===== src/rtl/count_enable_gen_if.sv =====
// Control/status bundle for count_enable_gen: count sources and select in, count-enable
// pulse and switch status out.
interface count_enable_gen_if #(
  parameter int unsigned CLK_SELECT_BIT_WIDTH = 3
);
  logic                            TMCI0;
  logic                            TMCI1;
  logic [CLK_SELECT_BIT_WIDTH-1:0] clock_select;
  logic [1:0]                      edge_select;
  logic                            enable;
  logic                            count_en;
  logic                            switch_busy;
  logic [2:0]                      active_select;

  modport master (
    output TMCI0, TMCI1, clock_select, edge_select, enable,
    input  count_en, switch_busy, active_select
  );

  modport slave (
    input  TMCI0, TMCI1, clock_select, edge_select, enable,
    output count_en, switch_busy, active_select
  );
endinterface


===== src/rtl/count_enable_gen.sv =====
// Count-enable generator: turns prescaled clk or synchronized TMCI edges into single-cycle
// clk-domain enable pulses, with a two-cycle flush whenever the count source is switched.
module count_enable_gen #(
  parameter int unsigned CLK_SELECT_BIT_WIDTH = 3
) (
  input logic               clk,
  input logic               rst_n,
  count_enable_gen_if.slave ctrl
);

  typedef enum logic [1:0] {StRun, StFlush1, StFlush2} state_e;

  state_e      state_q, state_d;
  logic [2:0]  act_q, act_d;
  logic [12:0] presc_q;
  // Bit 0 tracks TMCI0, bit 1 tracks TMCI1.
  logic [1:0]  sync1_q, sync2_q, hist_q;
  logic        count_en_q, count_en_d;

  logic [2:0]  sel_req;
  logic        switch_req;
  logic        int_tick, ext_tick, raw_tick;
  logic        ext_sync, ext_hist, ext_rise, ext_fall;

  assign sel_req    = ctrl.clock_select;
  assign switch_req = (sel_req != act_q);

  // State register; reset adopts the requested source directly, aborting any switch.
  always_ff @(posedge clk) begin
    if (!rst_n) begin
      state_q <= StRun;
      act_q   <= sel_req;
    end else begin
      state_q <= state_d;
      act_q   <= act_d;
    end
  end

  // Next state: any select change (re)starts the flush from FLUSH1.
  always_comb begin
    state_d = state_q;
    act_d   = act_q;
    if (switch_req) begin
      state_d = StFlush1;
      act_d   = sel_req;
    end else begin
      unique case (state_q)
        StFlush1: state_d = StFlush2;
        StFlush2: state_d = StRun;
        default:  state_d = StRun;
      endcase
    end
  end

  // History always follows the synchronized value, so after a flush it has caught up and
  // no stale edge from the newly selected TMCI can be seen.
  always_ff @(posedge clk) begin
    if (!rst_n) begin
      presc_q    <= '0;
      sync1_q    <= '0;
      sync2_q    <= '0;
      hist_q     <= '0;
      count_en_q <= 1'b0;
    end else begin
      presc_q    <= presc_q + 13'd1;
      sync1_q    <= {ctrl.TMCI1, ctrl.TMCI0};
      sync2_q    <= sync1_q;
      hist_q     <= sync2_q;
      count_en_q <= count_en_d;
    end
  end

  always_comb begin
    int_tick = 1'b0;
    unique case (act_q)
      3'd0:    int_tick = presc_q[0];
      3'd1:    int_tick = &presc_q[2:0];
      3'd2:    int_tick = &presc_q[4:0];
      3'd3:    int_tick = &presc_q[5:0];
      3'd4:    int_tick = &presc_q[9:0];
      3'd5:    int_tick = &presc_q[12:0];
      default: int_tick = 1'b0;
    endcase
  end

  assign ext_sync = act_q[0] ? sync2_q[1] : sync2_q[0];
  assign ext_hist = act_q[0] ? hist_q[1]  : hist_q[0];
  assign ext_rise = ext_sync & ~ext_hist;
  assign ext_fall = ~ext_sync & ext_hist;

  always_comb begin
    ext_tick = ext_rise;
    if (ctrl.edge_select[1]) begin
      ext_tick = ext_rise | ext_fall;
    end else if (ctrl.edge_select[0]) begin
      ext_tick = ext_fall;
    end
  end

  assign raw_tick = (act_q[2] & act_q[1]) ? ext_tick : int_tick;

  // A pending switch also blocks the pulse: that tick belongs to the source being left.
  assign count_en_d = raw_tick & ctrl.enable & (state_q == StRun) & ~switch_req;

  always_comb begin
    ctrl.count_en      = count_en_q;
    ctrl.switch_busy   = (state_q != StRun);
    ctrl.active_select = act_q;
  end

endmodule


===== src/flat_wrapper.sv =====
// flat-port wrapper written by rule: the top's interface ports become plain ports
module count_enable_gen_flat 
#(
  parameter int unsigned CLK_SELECT_BIT_WIDTH = 3
)
  (clk, rst_n, ctrl_TMCI0, ctrl_TMCI1, ctrl_clock_select, ctrl_edge_select, ctrl_enable, ctrl_count_en, ctrl_switch_busy, ctrl_active_select);
  count_enable_gen_if #(.CLK_SELECT_BIT_WIDTH(CLK_SELECT_BIT_WIDTH)) ctrl_i ();
  input logic clk;
  input logic rst_n;
  input wire logic [$bits(ctrl_i.TMCI0)-1:0] ctrl_TMCI0;
  input wire logic [$bits(ctrl_i.TMCI1)-1:0] ctrl_TMCI1;
  input wire logic [$bits(ctrl_i.clock_select)-1:0] ctrl_clock_select;
  input wire logic [$bits(ctrl_i.edge_select)-1:0] ctrl_edge_select;
  input wire logic [$bits(ctrl_i.enable)-1:0] ctrl_enable;
  output wire logic [$bits(ctrl_i.count_en)-1:0] ctrl_count_en;
  output wire logic [$bits(ctrl_i.switch_busy)-1:0] ctrl_switch_busy;
  output wire logic [$bits(ctrl_i.active_select)-1:0] ctrl_active_select;
  assign ctrl_i.TMCI0 = ctrl_TMCI0;
  assign ctrl_i.TMCI1 = ctrl_TMCI1;
  assign ctrl_i.clock_select = ctrl_clock_select;
  assign ctrl_i.edge_select = ctrl_edge_select;
  assign ctrl_i.enable = ctrl_enable;
  assign ctrl_count_en = ctrl_i.count_en;
  assign ctrl_switch_busy = ctrl_i.switch_busy;
  assign ctrl_active_select = ctrl_i.active_select;
  count_enable_gen #(.CLK_SELECT_BIT_WIDTH(CLK_SELECT_BIT_WIDTH)) u_core (.clk(clk), .rst_n(rst_n), .ctrl(ctrl_i));
endmodule

===== config.mk =====
export PLATFORM = asap7
export DESIGN_NAME = count_enable_gen_flat
export DESIGN_NICKNAME = d
export VERILOG_FILES = /design/src/rtl/count_enable_gen_if.sv /design/src/rtl/count_enable_gen.sv /design/src/flat_wrapper.sv
export SDC_FILE = /design/constraint.sdc
export NUM_CORES = 1
export LEC_CHECK = 0
export ABC_AREA = 1
export BUFFER_PORTS_ARGS = -buffer_cell BUFx2_ASAP7_75t_R
export CORE_ASPECT_RATIO = 2
export CORE_MARGIN = 1
export CORE_UTILIZATION = 52
export CORNER = TC
export DETAILED_ROUTE_END_ITERATION = 8
export GPL_ROUTABILITY_DRIVEN = 0
export PLACE_DENSITY = 0.79
export SLEW_MARGIN = 20
export SYNTH_ARGS = -nofsm -noshare
export SYNTH_HDL_FRONTEND = slang
export SYNTH_SLANG_ARGS = --single-unit

===== constraint.sdc =====
# times in ps, capacitances in fF
create_clock -name clk -period 215 [get_ports clk]
set_clock_uncertainty 10 [all_clocks]
set_input_delay 53.75 -clock clk [delete_from_list [all_inputs] [get_ports clk]]
set_output_delay 53.75 -clock clk [all_outputs]
set_load 5 [all_outputs]

# After elaboration in Yosys (flattened, before gate mapping)
# Cells that the tools add are included.
word_totals:
  ff_bits: 25
  out_inout_bits: 5
op_classes:
  add_sub_neg: 1
  n_eq_ne: 8
  mux: 10
  n_bitwise: 11
  n_reduce_logical: 9
op_table:
  columns: ["op", "count"]
  rows:
  - ["$add 13x1->13 const B", 1]
  - ["$reduce_and 13->1", 1]
  - ["$reduce_and 10->1", 1]
  - ["$and 1x1->1", 6]
  - ["$eq 3x2->1 const B", 2]
  - ["$eq 3x3->1 const B", 2]
  - ["$mux 1", 6]
  - ["$mux 3", 2]
  - ["$pmux 1 s6", 1]
  - ["$reduce_and 6->1", 1]
  - ["$reduce_and 5->1", 1]
  - ["$not 1->1", 4]
  - ["$eq 3x1->1 const B", 1]
  - ["$logic_not 3->1", 1]
  - ["$ne 3x3->1", 1]
  - ["$reduce_and 3->1", 1]
  - ["$eq 2x1->1 const B", 1]
  - ["$logic_not 2->1", 1]
  - ["$mux 2", 1]
  - ["$ne 2x1->1 const B", 1]
  - ["$reduce_bool 2->1", 1]
  - ["$reduce_or 2->1", 1]
  - ["$or 1x1->1", 1]

# Longest topological paths before layout
# Gate-level depths: netlist of the first run.
depth:
  word_depth: 9
  ltp_mapped: 9
  depth_no_buf: 8

# Least setup slack after synthesis of the first run
# OpenSTA, ideal clock, no wires.
synth_path:
  kind: "register -> register"
  startpoint: "register u_core.presc_q[0]"
  endpoint: "register u_core.count_en_q (netlist: u_core.ctrl.count_en)"
  setup_ps: 20.0
  t_arrival_ps: 190.1
  t_required_ps: 185.0
  path_slack_ps: -5.1
  path_stages_with_launch: 8
  synth_period_minus_slack_ps: 220.1
  path_cell_list: "DFFHQNx1 NOR2x2 NAND2x2 NOR2x2 NAND2x2 OAI21x1 NOR2x2 NOR2x2"
synth_via:
  elab_chain_len: 6
  word_cells_on_any_way: 10
synth_lines:
  columns: ["item", "line", "rtl"]
  rows:
  - ["start: declaration", "count_enable_gen.sv:15", "logic [12:0] presc_q;"]
  - ["start signal: assignment", "count_enable_gen.sv:65", "presc_q <= presc_q + 13'd1;"]
  - ["$reduce_and 13->1 (tied with other cells)", "count_enable_gen.sv:81", "3'd5: int_tick = &presc_q[12:0];"]
  - ["$pmux 1 s6 (*)", "count_enable_gen.sv:75", "unique case (act_q)"]
  - ["$mux 1 (*)", "count_enable_gen.sv:100", "assign raw_tick = (act_q[2] & act_q[1]) ? ext_tick : int_tick;"]
  - ["$and 1x1->1 (*) (3 in series)", "count_enable_gen.sv:103", "assign count_en_d = raw_tick & ctrl.enable & (state_q == StRun) & ~switch_req;"]
  - ["end signal: assignment", "count_enable_gen.sv:69", "count_en_q <= count_en_d;"]
  - ["end: declaration", "count_enable_gen.sv:18", "logic count_en_q, count_en_d;"]
# Every way passes the cells marked *; elsewhere a longest branch is shown, timed or not.
# A chain may end at the register's enable or synchronous reset.

# Worst setup path in the final report of the first run
layout_path:
  startpoint: "register u_core.act_q[0] (netlist: u_core.ctrl.active_select[0])"
  endpoint: "output ctrl_active_select[0]"
layout_lines:
  columns: ["item", "line", "rtl"]
  rows:
  - ["start: declaration", "count_enable_gen.sv:14", "logic [2:0] act_q, act_d;"]
  - ["start signal: assignment", "count_enable_gen.sv:32", "act_q <= sel_req;"]
  - ["start signal: assignment", "count_enable_gen.sv:35", "act_q <= act_d;"]
  - ["end: declaration", "flat_wrapper.sv:17", "output wire logic [$bits(ctrl_i.active_select)-1:0] ctrl_active_select;"]
# No word-level cell between the ends.

==> results of run 1 <==
[layout by cell type, fill, tap and decap left out]
master / n
OR3x1: 2
INVx2: 1
INVx3: 2
NAND2x1: 18
BUFx10: 1
NOR2x1: 12
OA21x2: 3
DFFHQNx2: 1
BUFx3: 25
INVx4: 1
AOI22x1: 1
NOR2x2: 5
BUFx6f: 7
AND4x1: 1
AO21x1: 1
OAI21x1: 5
DFFHQNx1: 24
INVx1: 14
NAND2x2: 3
AND3x1: 13
OR2x2: 1
NAND3x1: 3
BUFx2: 16
AND2x2: 6
NOR3x1: 1
NAND3x2: 2
AOI21x1: 5
XOR2x2: 3
[area by class of cell]
type | instances | share of cell area
Multi-Input combinational cell | 85 | 0.388
Sequential cell | 25 | 0.307
Timing Repair Buffer | 45 | 0.175
Tap cell | 60 | 0.0736
Inverter | 18 | 0.0380
Clock buffer | 4 | 0.0178
[synthesized netlist by cell type]
library cell  count  area, um2
AND2x2            6      0.525
AND3x1           13       1.14
AND4x1            1      0.102
AO21x1            1     0.0875
AOI21x1           5      0.583
AOI22x1           1      0.146
BUFx2             4      0.292
BUFx3             1     0.0875
BUFx6f            2      0.292
DFFHQNx1         25       7.29
INVx1            14      0.612
INVx2             2      0.117
INVx3             1     0.0729
INVx4             1     0.0875
NAND2x1          19       1.66
NAND2x2           2      0.292
NAND3x1           5      0.802
NOR2x1           12       1.05
NOR2x2            5      0.729
NOR3x1            1      0.160
OA21x2            3      0.306
OAI21x1           5      0.583
OR2x2             1     0.0875
OR3x1             2      0.175
XOR2x2            3      0.481
[metrics by stage]
step	std cells	hold slack, ps	setup TNS, ps	power (mW)	cell area [um2]
floorplan	135	38.9	-5.98	0.175	17.8
global route	237	0.0756	-111	0.268	23.8
finish	237	4.18	-49.8	0.262	23.8
CTS	234	4.00	-37.8	0.261	23.1
detailed placement	218	39.4	-9.58	0.184	21.3
global placement	218	39.3	-0.427	0.184	21.3
[cells by family (layout without fill, tap and decap cells)]
family                    Yosys count  count (layout)  synth area share
xor gates and xnor gates            3               3            0.0271
and+or+nand+nor                    67              67             0.378
buffers and inverters              25              67            0.0878
AOI/OAI and AO/OA                  15              15            0.0961
DFF                                25              25             0.411
[worst max-delay path, stage by stage (launching register included)]
cell and delay [ps]:
DFFHQNx1 61, BUFx3 26, INVx4 9, BUFx6f 18
[path summary, 6_finish.rpt]
path | slack [ps] | from | endpoint | cells after the start
worst max-delay path | -14 | u_core.ctrl.active_select[0]$_DFFE_PP_ | ctrl_active_select[0] | 3
worst min-delay path | 4 | ctrl_TMCI0 | u_core.sync1_q[0]$_SDFF_PN0_ | 2
worst max register to register | -7 | u_core.presc_q[5]$_SDFF_PN0_ | u_core.ctrl.count_en$_SDFF_PN0_ | 7
worst min register to register | 37 | u_core.sync1_q[0]$_SDFF_PN0_ | u_core.sync2_q[0]$_SDFF_PN0_ | 1
[routing by layer]
metal,share of wire,vias to the layer above
M5,0.045,0
M3,0.59,29
M7,0,-
M1,-,500
M6,0,0
M4,0.038,12
M2,0.32,614
[registers in the layout (all words and copies together), names as in the netlist]
signal / flops
u_core.presc_q: 13
u_core.ctrl.active_select: 3
u_core.hist_q: 2
u_core.state_q: 2
u_core.sync1_q: 2
u_core.sync2_q: 2
u_core.ctrl.count_en: 1
[power by group]
group | internal, mW | leakage, nW | switching, mW
logic | 0.0222 | 14.8 | 0.0221
clock network | 0.0340 | 0.512 | 0.0404
registers | 0.140 | 5.62 | 0.00341
total | 0.196 | 21.0 | 0.0659
[what timing repair did]
action | CTS | global route
hold buffers | 3 | 0
gates resized for setup | 12 | 5
pin swaps | 5 | 9
endpoints found under the hold margin | 3 | 0
endpoints found under the setup margin | 11 | 12
setup buffers | 9 | 4
==> flow_metrics.py, run 1 <==
metrics = {
    "outcome": {
        "status": "finished, violations left",
        "failed_checks": "negative setup slack",
    },
    "cts": {
        "clk_pin_slew_worst_paths_ps": 42,
        "clock-sinks": 25,
        "clock_path_buffers": 2,
        "clkLatencyLatePin_ps": 50,
        "cts_max_level": 1,
        "tritoncts": "done",
        "cts_root_buffer": "BUFx2",
        "numCtsBuffers": 3,
    },
    "drt": {
        "num_vias": 1155,
        "drt.antenna.violating_nets": 0,
        "routed_wl_um": 287,
        "drt_first_pass_iters": 3,
        "drt_iter0_markers": 7,
        "wl_m3_um": 169,
        "m2Wirelength_um": 92,
        "wl_m4_um": 11,
        "wl_per_cell_um": 1.21,
        "viasPerCell": 4.87,
        "drc": 0,
    },
    "die": {
        "rows": 30,
        "die_area_um2": 62.9,
        "ios": 15,
        "core_area_um2": 33.2,
        "initial_core_util": 0.534,
        "die_height_um": 10.3,
        "die_width_um": 6.13,
    },
    "final_layout": {
        "fill_cells": 164,
        "multiInputGateArea_um2": 9.23,
        "register_area_um2": 7.30,
        "syn2layout_area_growth_pct": 33.8,
        "final_core_util": 0.715,
        "nets": 188,
        "drive_gt1_frac": 0.435,
        "n_antenna_cell": 0,
    },
    "sta": {
        "slew_viol_final": 0,
        "relSlewSlack": 0.803,
        "rsz0062_at_grt": "true",
        "finalSetupViolations": 7,
        "worst_pin_slew_ps": 63.1,
        "max_freq_ghz": 4.37,
        "fin_crit_sh": 1.06,
        "finalHoldViolCount": 0,
        "period_needed_ps": 229,
        "worst_slack_ps": -13.6,
    },
    "yosys": {
        "synth_cell_types": 25,
        "ys_seq_elements": 25,
        "synth_nets": 145,
        "avgSynthCellArea_um2": 0.132,
        "synth-seq-area-share": 0.411,
        "synthCells": 135,
        "ys_warn_count": 1,
        "netlist_area_um2": 17.8,
    },
    "global_routing": {
        "use_m2": 0.110,
        "grt_pass1_wl_um": 485,
        "grt_usage": 0.0602,
        "m4_usage": 0.0141,
        "m3_usage": 0.139,
        "grt_pass1_vias": 1216,
        "grt_overflow": 0,
        "grt_max_degree": 15,
        "busiest_layer": "M3",
    },
    "hold_path": {
        "hold_path_class": "input port to register",
    },
    "setup_path": {
        "critPathCaptureType": "primary output",
        "cp_data_required_time_ps": 151,
        "critPathLaunchType": "register",
        "critical_path_arrival_ps": 165,
        "worst-path-max-fanout": 4,
        "critPathKind": "register to primary output",
    },
    "place": {
        "hpwl_um": 218,
        "port_buffers": 14,
        "pre_cts_ws_ps": -5.90,
    },
    "pwr": {
        "leakage_nw": 21.0,
        "powerDensity_mw_per_mm2": 11000,
        "ir_drop_v": 0.00392,
    },
    "flow_run": {
        "max_cap_violations": 0,
    },
}
(Power assumes the default switching activity.)
==> run 2, diff against run 1 <==
- ABC_AREA: 1 -> not set
- CORE_ASPECT_RATIO: 2 -> not set
- CORE_UTILIZATION: 52 -> 50
- PLACE_DENSITY: 0.79 -> 0.78
==> run 2 against run 1 <==
Compared with the run above:
- the run still ends with negative setup slack unresolved
- total power barely moved
- sequential share of layout area rose by 4.7 points
- clock power rose by 2.8%
- critical endpoint is now u_core.presc_q[12]$_SDFF_PN0_
- largest cell class is now flip-flops and latches
==> flow_metrics.py, run 2 <==
metrics = {
    "sta": {
        "finalHoldViolCount": 0,
        "finalSetupViolations": 13,
        "worst_slack_ps": -68.0,
        "relSlewSlack": 0.835,
        "period_needed_ps": 283,
        "max_freq_ghz": 3.53,
        "rsz0062_at_grt": "true",
        "slew_viol_final": 0,
        "fin_crit_sh": 1.32,
        "tns_ps": -452,
        "hold-worst-slack_ps": 2.37,
        "worst_pin_slew_ps": 52.8,
    },
    "die": {
        "die_area_um2": 54.7,
        "die_height_um": 7.40,
        "initial_core_util": 0.531,
        "ios": 15,
        "die_width_um": 7.40,
        "core_area_um2": 27.4,
        "rows": 19,
    },
    "final_layout": {
        "largest_reg_flops": 13,
        "largest_register": "u_core.presc_q",
        "final_core_util": 0.749,
        "final_common_cell": "BUFx3",
        "final_cell_area_um2": 20.5,
        "nets": 163,
        "drive_gt1_frac": 0.559,
        "final_cell_mix": "BUFx3 (32), DFFHQNx1 (25), BUFx2 (16), AND3x1 (12)",
        "n_antenna_cell": 0,
        "syn2layout_area_growth_pct": 41.0,
    },
    "drt": {
        "drt_iter0_markers": 33,
        "drt.antenna.violating_nets": 0,
        "num_vias": 1020,
        "wl_per_cell_um": 1.33,
        "wl_m4_um": 18,
        "m2Wirelength_um": 90,
        "drt_first_pass_iters": 3,
        "wl_m3_um": 136,
        "viasPerCell": 5.37,
        "drc": 0,
        "routed_wl_um": 253,
    },
    "global_routing": {
        "grt_pass1_vias": 1071,
        "grt_pass1_wl_um": 410,
        "grt_usage": 0.0606,
        "grt_max_degree": 17,
        "grt_overflow": 0,
    },
    "cts": {
        "cts_root_buffer": "BUFx2",
        "cts_max_level": 1,
        "clock_path_buffers": 2,
        "clk_pin_slew_worst_paths_ps": 46,
        "numCtsBuffers": 3,
        "clock-sinks": 25,
        "clkLatencyLatePin_ps": 51,
        "tritoncts": "done",
    },
    "place": {
        "place_area_um2": 18.1,
        "port_buffers": 14,
        "hpwl_um": 176,
    },
    "yosys": {
        "async_reset_ff_frac": 0,
        "ys.flop_type": "DFFHQNx1",
        "yosysMostFrequentCell": "DFFHQNx1",
        "synth_nets": 111,
        "synthTopCellsByArea": "DFFHQNx1 (50%), XOR2x2 (7.7%), AND3x1 (7.2%)",
        "synth_cell_types": 19,
        "synthCells": 101,
        "synthTopCellsByCount": "DFFHQNx1 (25), AND3x1 (12), NAND2x1 (9)",
        "ys_warn_count": 1,
        "netlist_area_um2": 14.6,
        "avgSynthCellArea_um2": 0.144,
        "ys_seq_elements": 25,
        "synth_top_area_share": 0.501,
        "yosysTopAreaCell": "DFFHQNx1",
        "synth-seq-area-share": 0.501,
    },
    "setup_path": {
        "r2r.worst_path.cells": 5,
        "critical_path_arrival_ps": 312,
        "critical_path_depth": 5,
        "crit_slowest_cell": "DFFHQNx1",
        "worst-path-max-fanout": 4,
        "critical_path_buf_inv_count": 0,
        "slowest_delay_ps": 61,
        "cpMostUsedCell": "OR5x1",
        "critPathCaptureType": "register",
        "cp_cell_sequence": "OR5x1 -> OR4x1 -> OR5x1 -> XOR2x2 -> AND2x4",
        "cp_data_required_time_ps": 244,
        "critPathKind": "register to register",
        "critPathLaunchType": "register",
        "crit_family": "simple AND/OR/NAND/NOR gates",
    },
    "pwr": {
        "ir_drop_v": 0.00765,
        "leakage_nw": 20.0,
        "powerDensity_mw_per_mm2": 12700,
    },
    "outcome": {
        "status": "finished, violations left",
        "failed_checks": "negative setup slack",
    },
    "flow_run": {
        "max_cap_violations": 0,
    },
    "hold_path": {
        "whs_path_depth": 2,
        "hold_path_class": "input port to register",
    },
}
run 2: cell type report:
cell class	count	area, um2
Sequential cell	25	7.29
Fill cell	127	6.88
Multi-Input combinational cell	66	6.79
Timing Repair Buffer	51	4.62
Tap cell	38	1.11
Clock buffer	4	0.423
Inverter	6	0.306
run 2: logic make-up after synthesis:
family | share of synthesized area
simple gates | 0.291
xor+xnor | 0.0881
flops | 0.501
compound gates | 0.0821
buf+inv | 0.0380
run 2: where the power goes:
group	internal, mW	switching, mW
sequential	0.140	0.00241
combinational	0.0263	0.0168
clock	0.0340	0.0425
total	0.200	0.0617
run 2: path summary, 6_finish.rpt:
kind	from	to	slack (ps)
max	u_core.presc_q[2]$_SDFF_PN0_	u_core.presc_q[12]$_SDFF_PN0_	-68
min	ctrl_TMCI0	u_core.sync1_q[0]$_SDFF_PN0_	2
max reg2reg	u_core.presc_q[2]$_SDFF_PN0_	u_core.presc_q[12]$_SDFF_PN0_	-68
min reg2reg	u_core.sync1_q[0]$_SDFF_PN0_	u_core.sync2_q[0]$_SDFF_PN0_	40
run 2: stage by stage:
| stage | instances | power (mW) | worst slack, ps |
|---|---|---|---|
| after floorplan | 101 | 0.171 | -95.4 |
| after global placement | 168 | 0.182 | -59.5 |
| after detailed placement | 168 | 0.183 | -66.0 |
| after CTS | 187 | 0.260 | -65.5 |
| after global routing | 190 | 0.267 | -75.4 |
| final | 190 | 0.262 | -68.0 |
run 2: timing repair:
| item | CTS | global route |
|---|---|---|
| setup buffers | 12 | 4 |
| hold endpoints to repair | 3 | 0 |
| hold buffers | 3 | 0 |
| setup endpoints to repair | 12 | 15 |
| pin swaps | 7 | 10 |
| resized for setup | 13 | 4 |
run 2: worst register-to-register path, stage delays in order (launching register included):
cell      delay (ps)
DFFHQNx1          61
OR5x1             52
OR4x1             45
OR5x1             48
XOR2x2            38
AND2x4            18
run 2: routing by layer:
metal  vias up  track usage  share of wire
M1         434            -              -
M2         539        0.114           0.36
M3          37        0.139           0.54
M4          10       0.0176          0.071
M5           0       0.0237          0.028
M6           0            0              0
M7           -            0              0
==> run 3, diff against run 2 <==
- BUFFER_PORTS_ARGS: -buffer_cell BUFx2_ASAP7_75t_R -> -buffer_cell BUFx4_ASAP7_75t_R
- MAX_ROUTING_LAYER: not set -> M5
- REMOVE_ABC_BUFFERS: not set -> 1
==> run 3 against run 2 <==
Compared with the run above:
- the flow still finishes with violations (negative setup slack)
- clock power decreased by 24%
- via count decreased by 2.4%
- register-to-register slack better by 9 ps
- total power is 7.1% lower
- worst hold slack better by 11 ps
- maximum frequency up 3.4%
- wire length shrank 4.7%
- clock-buffer cell count unchanged
- global-route usage is 1.6 points higher
- sequential power hardly changed
==> flow_metrics.py, run 3 (synthesis results as in run 2) <==
metrics = {
    "final_layout": {
        "final_common_cell": "BUFx3",
        "syn2layout_area_growth_pct": 40.4,
        "final_cell_mix": "BUFx3 (28), DFFHQNx1 (25), AND3x1 (12), NAND2x1 (9), BUFx4 (9)",
        "largest_register": "u_core.presc_q",
        "largest_reg_flops": 13,
        "n_antenna_cell": 0,
        "nets": 160,
        "stdcell_count": 187,
        "drive_gt1_frac": 0.544,
        "final_cell_area_um2": 20.5,
        "fill_cells": 135,
    },
    "sta": {
        "worst_slack_ps": -58.6,
        "fin_crit_sh": 1.27,
        "max_freq_ghz": 3.66,
        "rsz0062_at_grt": "true",
        "finalHoldViolCount": 0,
        "slew_viol_final": 0,
        "period_needed_ps": 274,
        "finalSetupViolations": 12,
        "worst_pin_slew_ps": 55.7,
        "relSlewSlack": 0.826,
    },
    "setup_path": {
        "critical_path_buf_inv_count": 0,
        "critical_path_arrival_ps": 305,
        "critical_path_depth": 5,
        "cpMostUsedCell": "OR5x1",
        "endpoint": "u_core.presc_q[12]$_SDFF_PN0_",
        "critPathKind": "register to register",
        "worst-path-max-fanout": 3,
        "rrSetupSlack_ps": -59,
        "crit_slowest_cell": "DFFHQNx1",
        "critPathLaunchType": "register",
        "cp_data_required_time_ps": 247,
        "cp-startpoint": "u_core.presc_q[4]$_SDFF_PN0_",
        "r2r.worst_path.cells": 5,
        "r2r-start": "u_core.presc_q[4]$_SDFF_PN0_",
        "cp_cell_sequence": "OR5x1 -> OR4x1 -> OR5x1 -> XOR2x2 -> AND2x4",
        "slowest_delay_ps": 60,
        "critPathCaptureType": "register",
        "r2r-end": "u_core.presc_q[12]$_SDFF_PN0_",
        "crit_family": "simple AND/OR/NAND/NOR gates",
    },
    "global_routing": {
        "grt_max_degree": 14,
        "grt_overflow": 0,
        "grt_pass1_wl_um": 401,
        "grt_pass1_vias": 1047,
        "grt_usage": 0.0771,
    },
    "pwr": {
        "leakage_nw": 20.3,
        "finalPower_mw": 0.243,
        "powerDensity_mw_per_mm2": 11900,
        "ir_drop_v": 0.00675,
    },
    "hold_path": {
        "hold_path_class": "input port to register",
        "whs_path_depth": 2,
    },
    "place": {
        "port_buffers": 14,
        "pre_cts_ws_ps": -69.4,
        "dpl.cell_count": 168,
        "hpwl_um": 176,
        "place_area_um2": 18.5,
    },
    "outcome": {
        "failed_checks": "negative setup slack",
        "status": "finished, violations left",
    },
    "drt": {
        "wl_per_cell_um": 1.29,
        "drt_iter0_markers": 1,
        "drt_first_pass_iters": 2,
        "m2Wirelength_um": 91,
        "wl_m4_um": 13,
        "viasPerCell": 5.33,
        "drt.antenna.violating_nets": 0,
        "wl_m3_um": 125,
        "num_vias": 996,
        "routed_wl_um": 241,
        "drc": 0,
    },
    "cts": {
        "clock_path_buffers": 2,
        "cts_max_level": 1,
        "clk_pin_slew_worst_paths_ps": 41,
        "cts_root_buffer": "BUFx2",
        "clkLatencyLatePin_ps": 49,
        "tritoncts": "done",
        "numCtsBuffers": 3,
        "clock-sinks": 25,
    },
    "die": {
        "ios": 15,
        "die_area_um2": 54.7,
        "initial_core_util": 0.531,
        "die_height_um": 7.40,
        "rows": 19,
        "core_area_um2": 27.4,
        "die_width_um": 7.40,
    },
    "flow_run": {
        "max_cap_violations": 0,
    },
}
run 3: layout make-up:
type	instances	area (um2)	area share
multi-input combinational	66	6.74	0.329
clock buffer	4	0.292	0.0143
timing repair buffer	48	4.72	0.231
tap	38	1.11	0.0542
sequential	25	7.29	0.356
inverter	6	0.306	0.0150
run 3: how the worst min path moves through the flow:
stage | to | from | slack (ps)
3_3_place_gp | u_core.sync2_q[1]$_SDFF_PN0_ | u_core.sync1_q[1]$_SDFF_PN0_ | 39
6_report | u_core.sync1_q[0]$_SDFF_PN0_ | ctrl_TMCI0 | 13
3_5_place_dp | u_core.sync2_q[0]$_SDFF_PN0_ | u_core.sync1_q[0]$_SDFF_PN0_ | 40
2_1_floorplan | u_core.ctrl.active_select[0]$_DFFE_PP_ | ctrl_clock_select[0] | 33
5_1_grt | u_core.sync1_q[0]$_SDFF_PN0_ | ctrl_TMCI0 | 11
4_1_cts | u_core.sync1_q[0]$_SDFF_PN0_ | ctrl_TMCI0 | 13
run 3: report_power, final:
group / switching [mW] / internal, mW
sequential: 0.00256 / 0.140
clock: 0.0394 / 0.0191
combinational: 0.0161 / 0.0263
total: 0.0580 / 0.185
run 3: layer usage:
metal / GRT usage / up-vias / share of wire
M1: - / 428 / -
M2: 0.112 / 525 / 0.38
M3: 0.134 / 33 / 0.52
M4: 0.0192 / 10 / 0.054
M5: 0.0212 / 0 / 0.046
M6: - / 0 / 0
M7: - / - / 0
run 3: what timing repair did:
| item | 4_1_cts | 5_1_grt |
|---|---|---|
| pin swaps | 8 | 3 |
| hold buffers | 3 | 0 |
| resized for setup | 13 | 3 |
| gates cloned | 0 | 0 |
| endpoints found under the setup margin | 12 | 13 |
| endpoints found under the hold margin | 3 | 0 |
| setup buffers | 10 | 2 |
run 3: worst register-to-register path, delay by kind of cell (launching register included):
kind,cells,stage delay (ps)
xor+xnor,1,37
flops,1,60
simple gates,4,159
run 3: through the flow:
stage	setup TNS (ps)	utilization	hold slack, ps
final	-379	0.746	13.0
after global routing	-447	0.746	11.2
after CTS	-374	0.736	13.2
after detailed placement	-332	0.674	39.8
after global placement	-300	0.674	39.1
after floorplan	-456	-	33.1
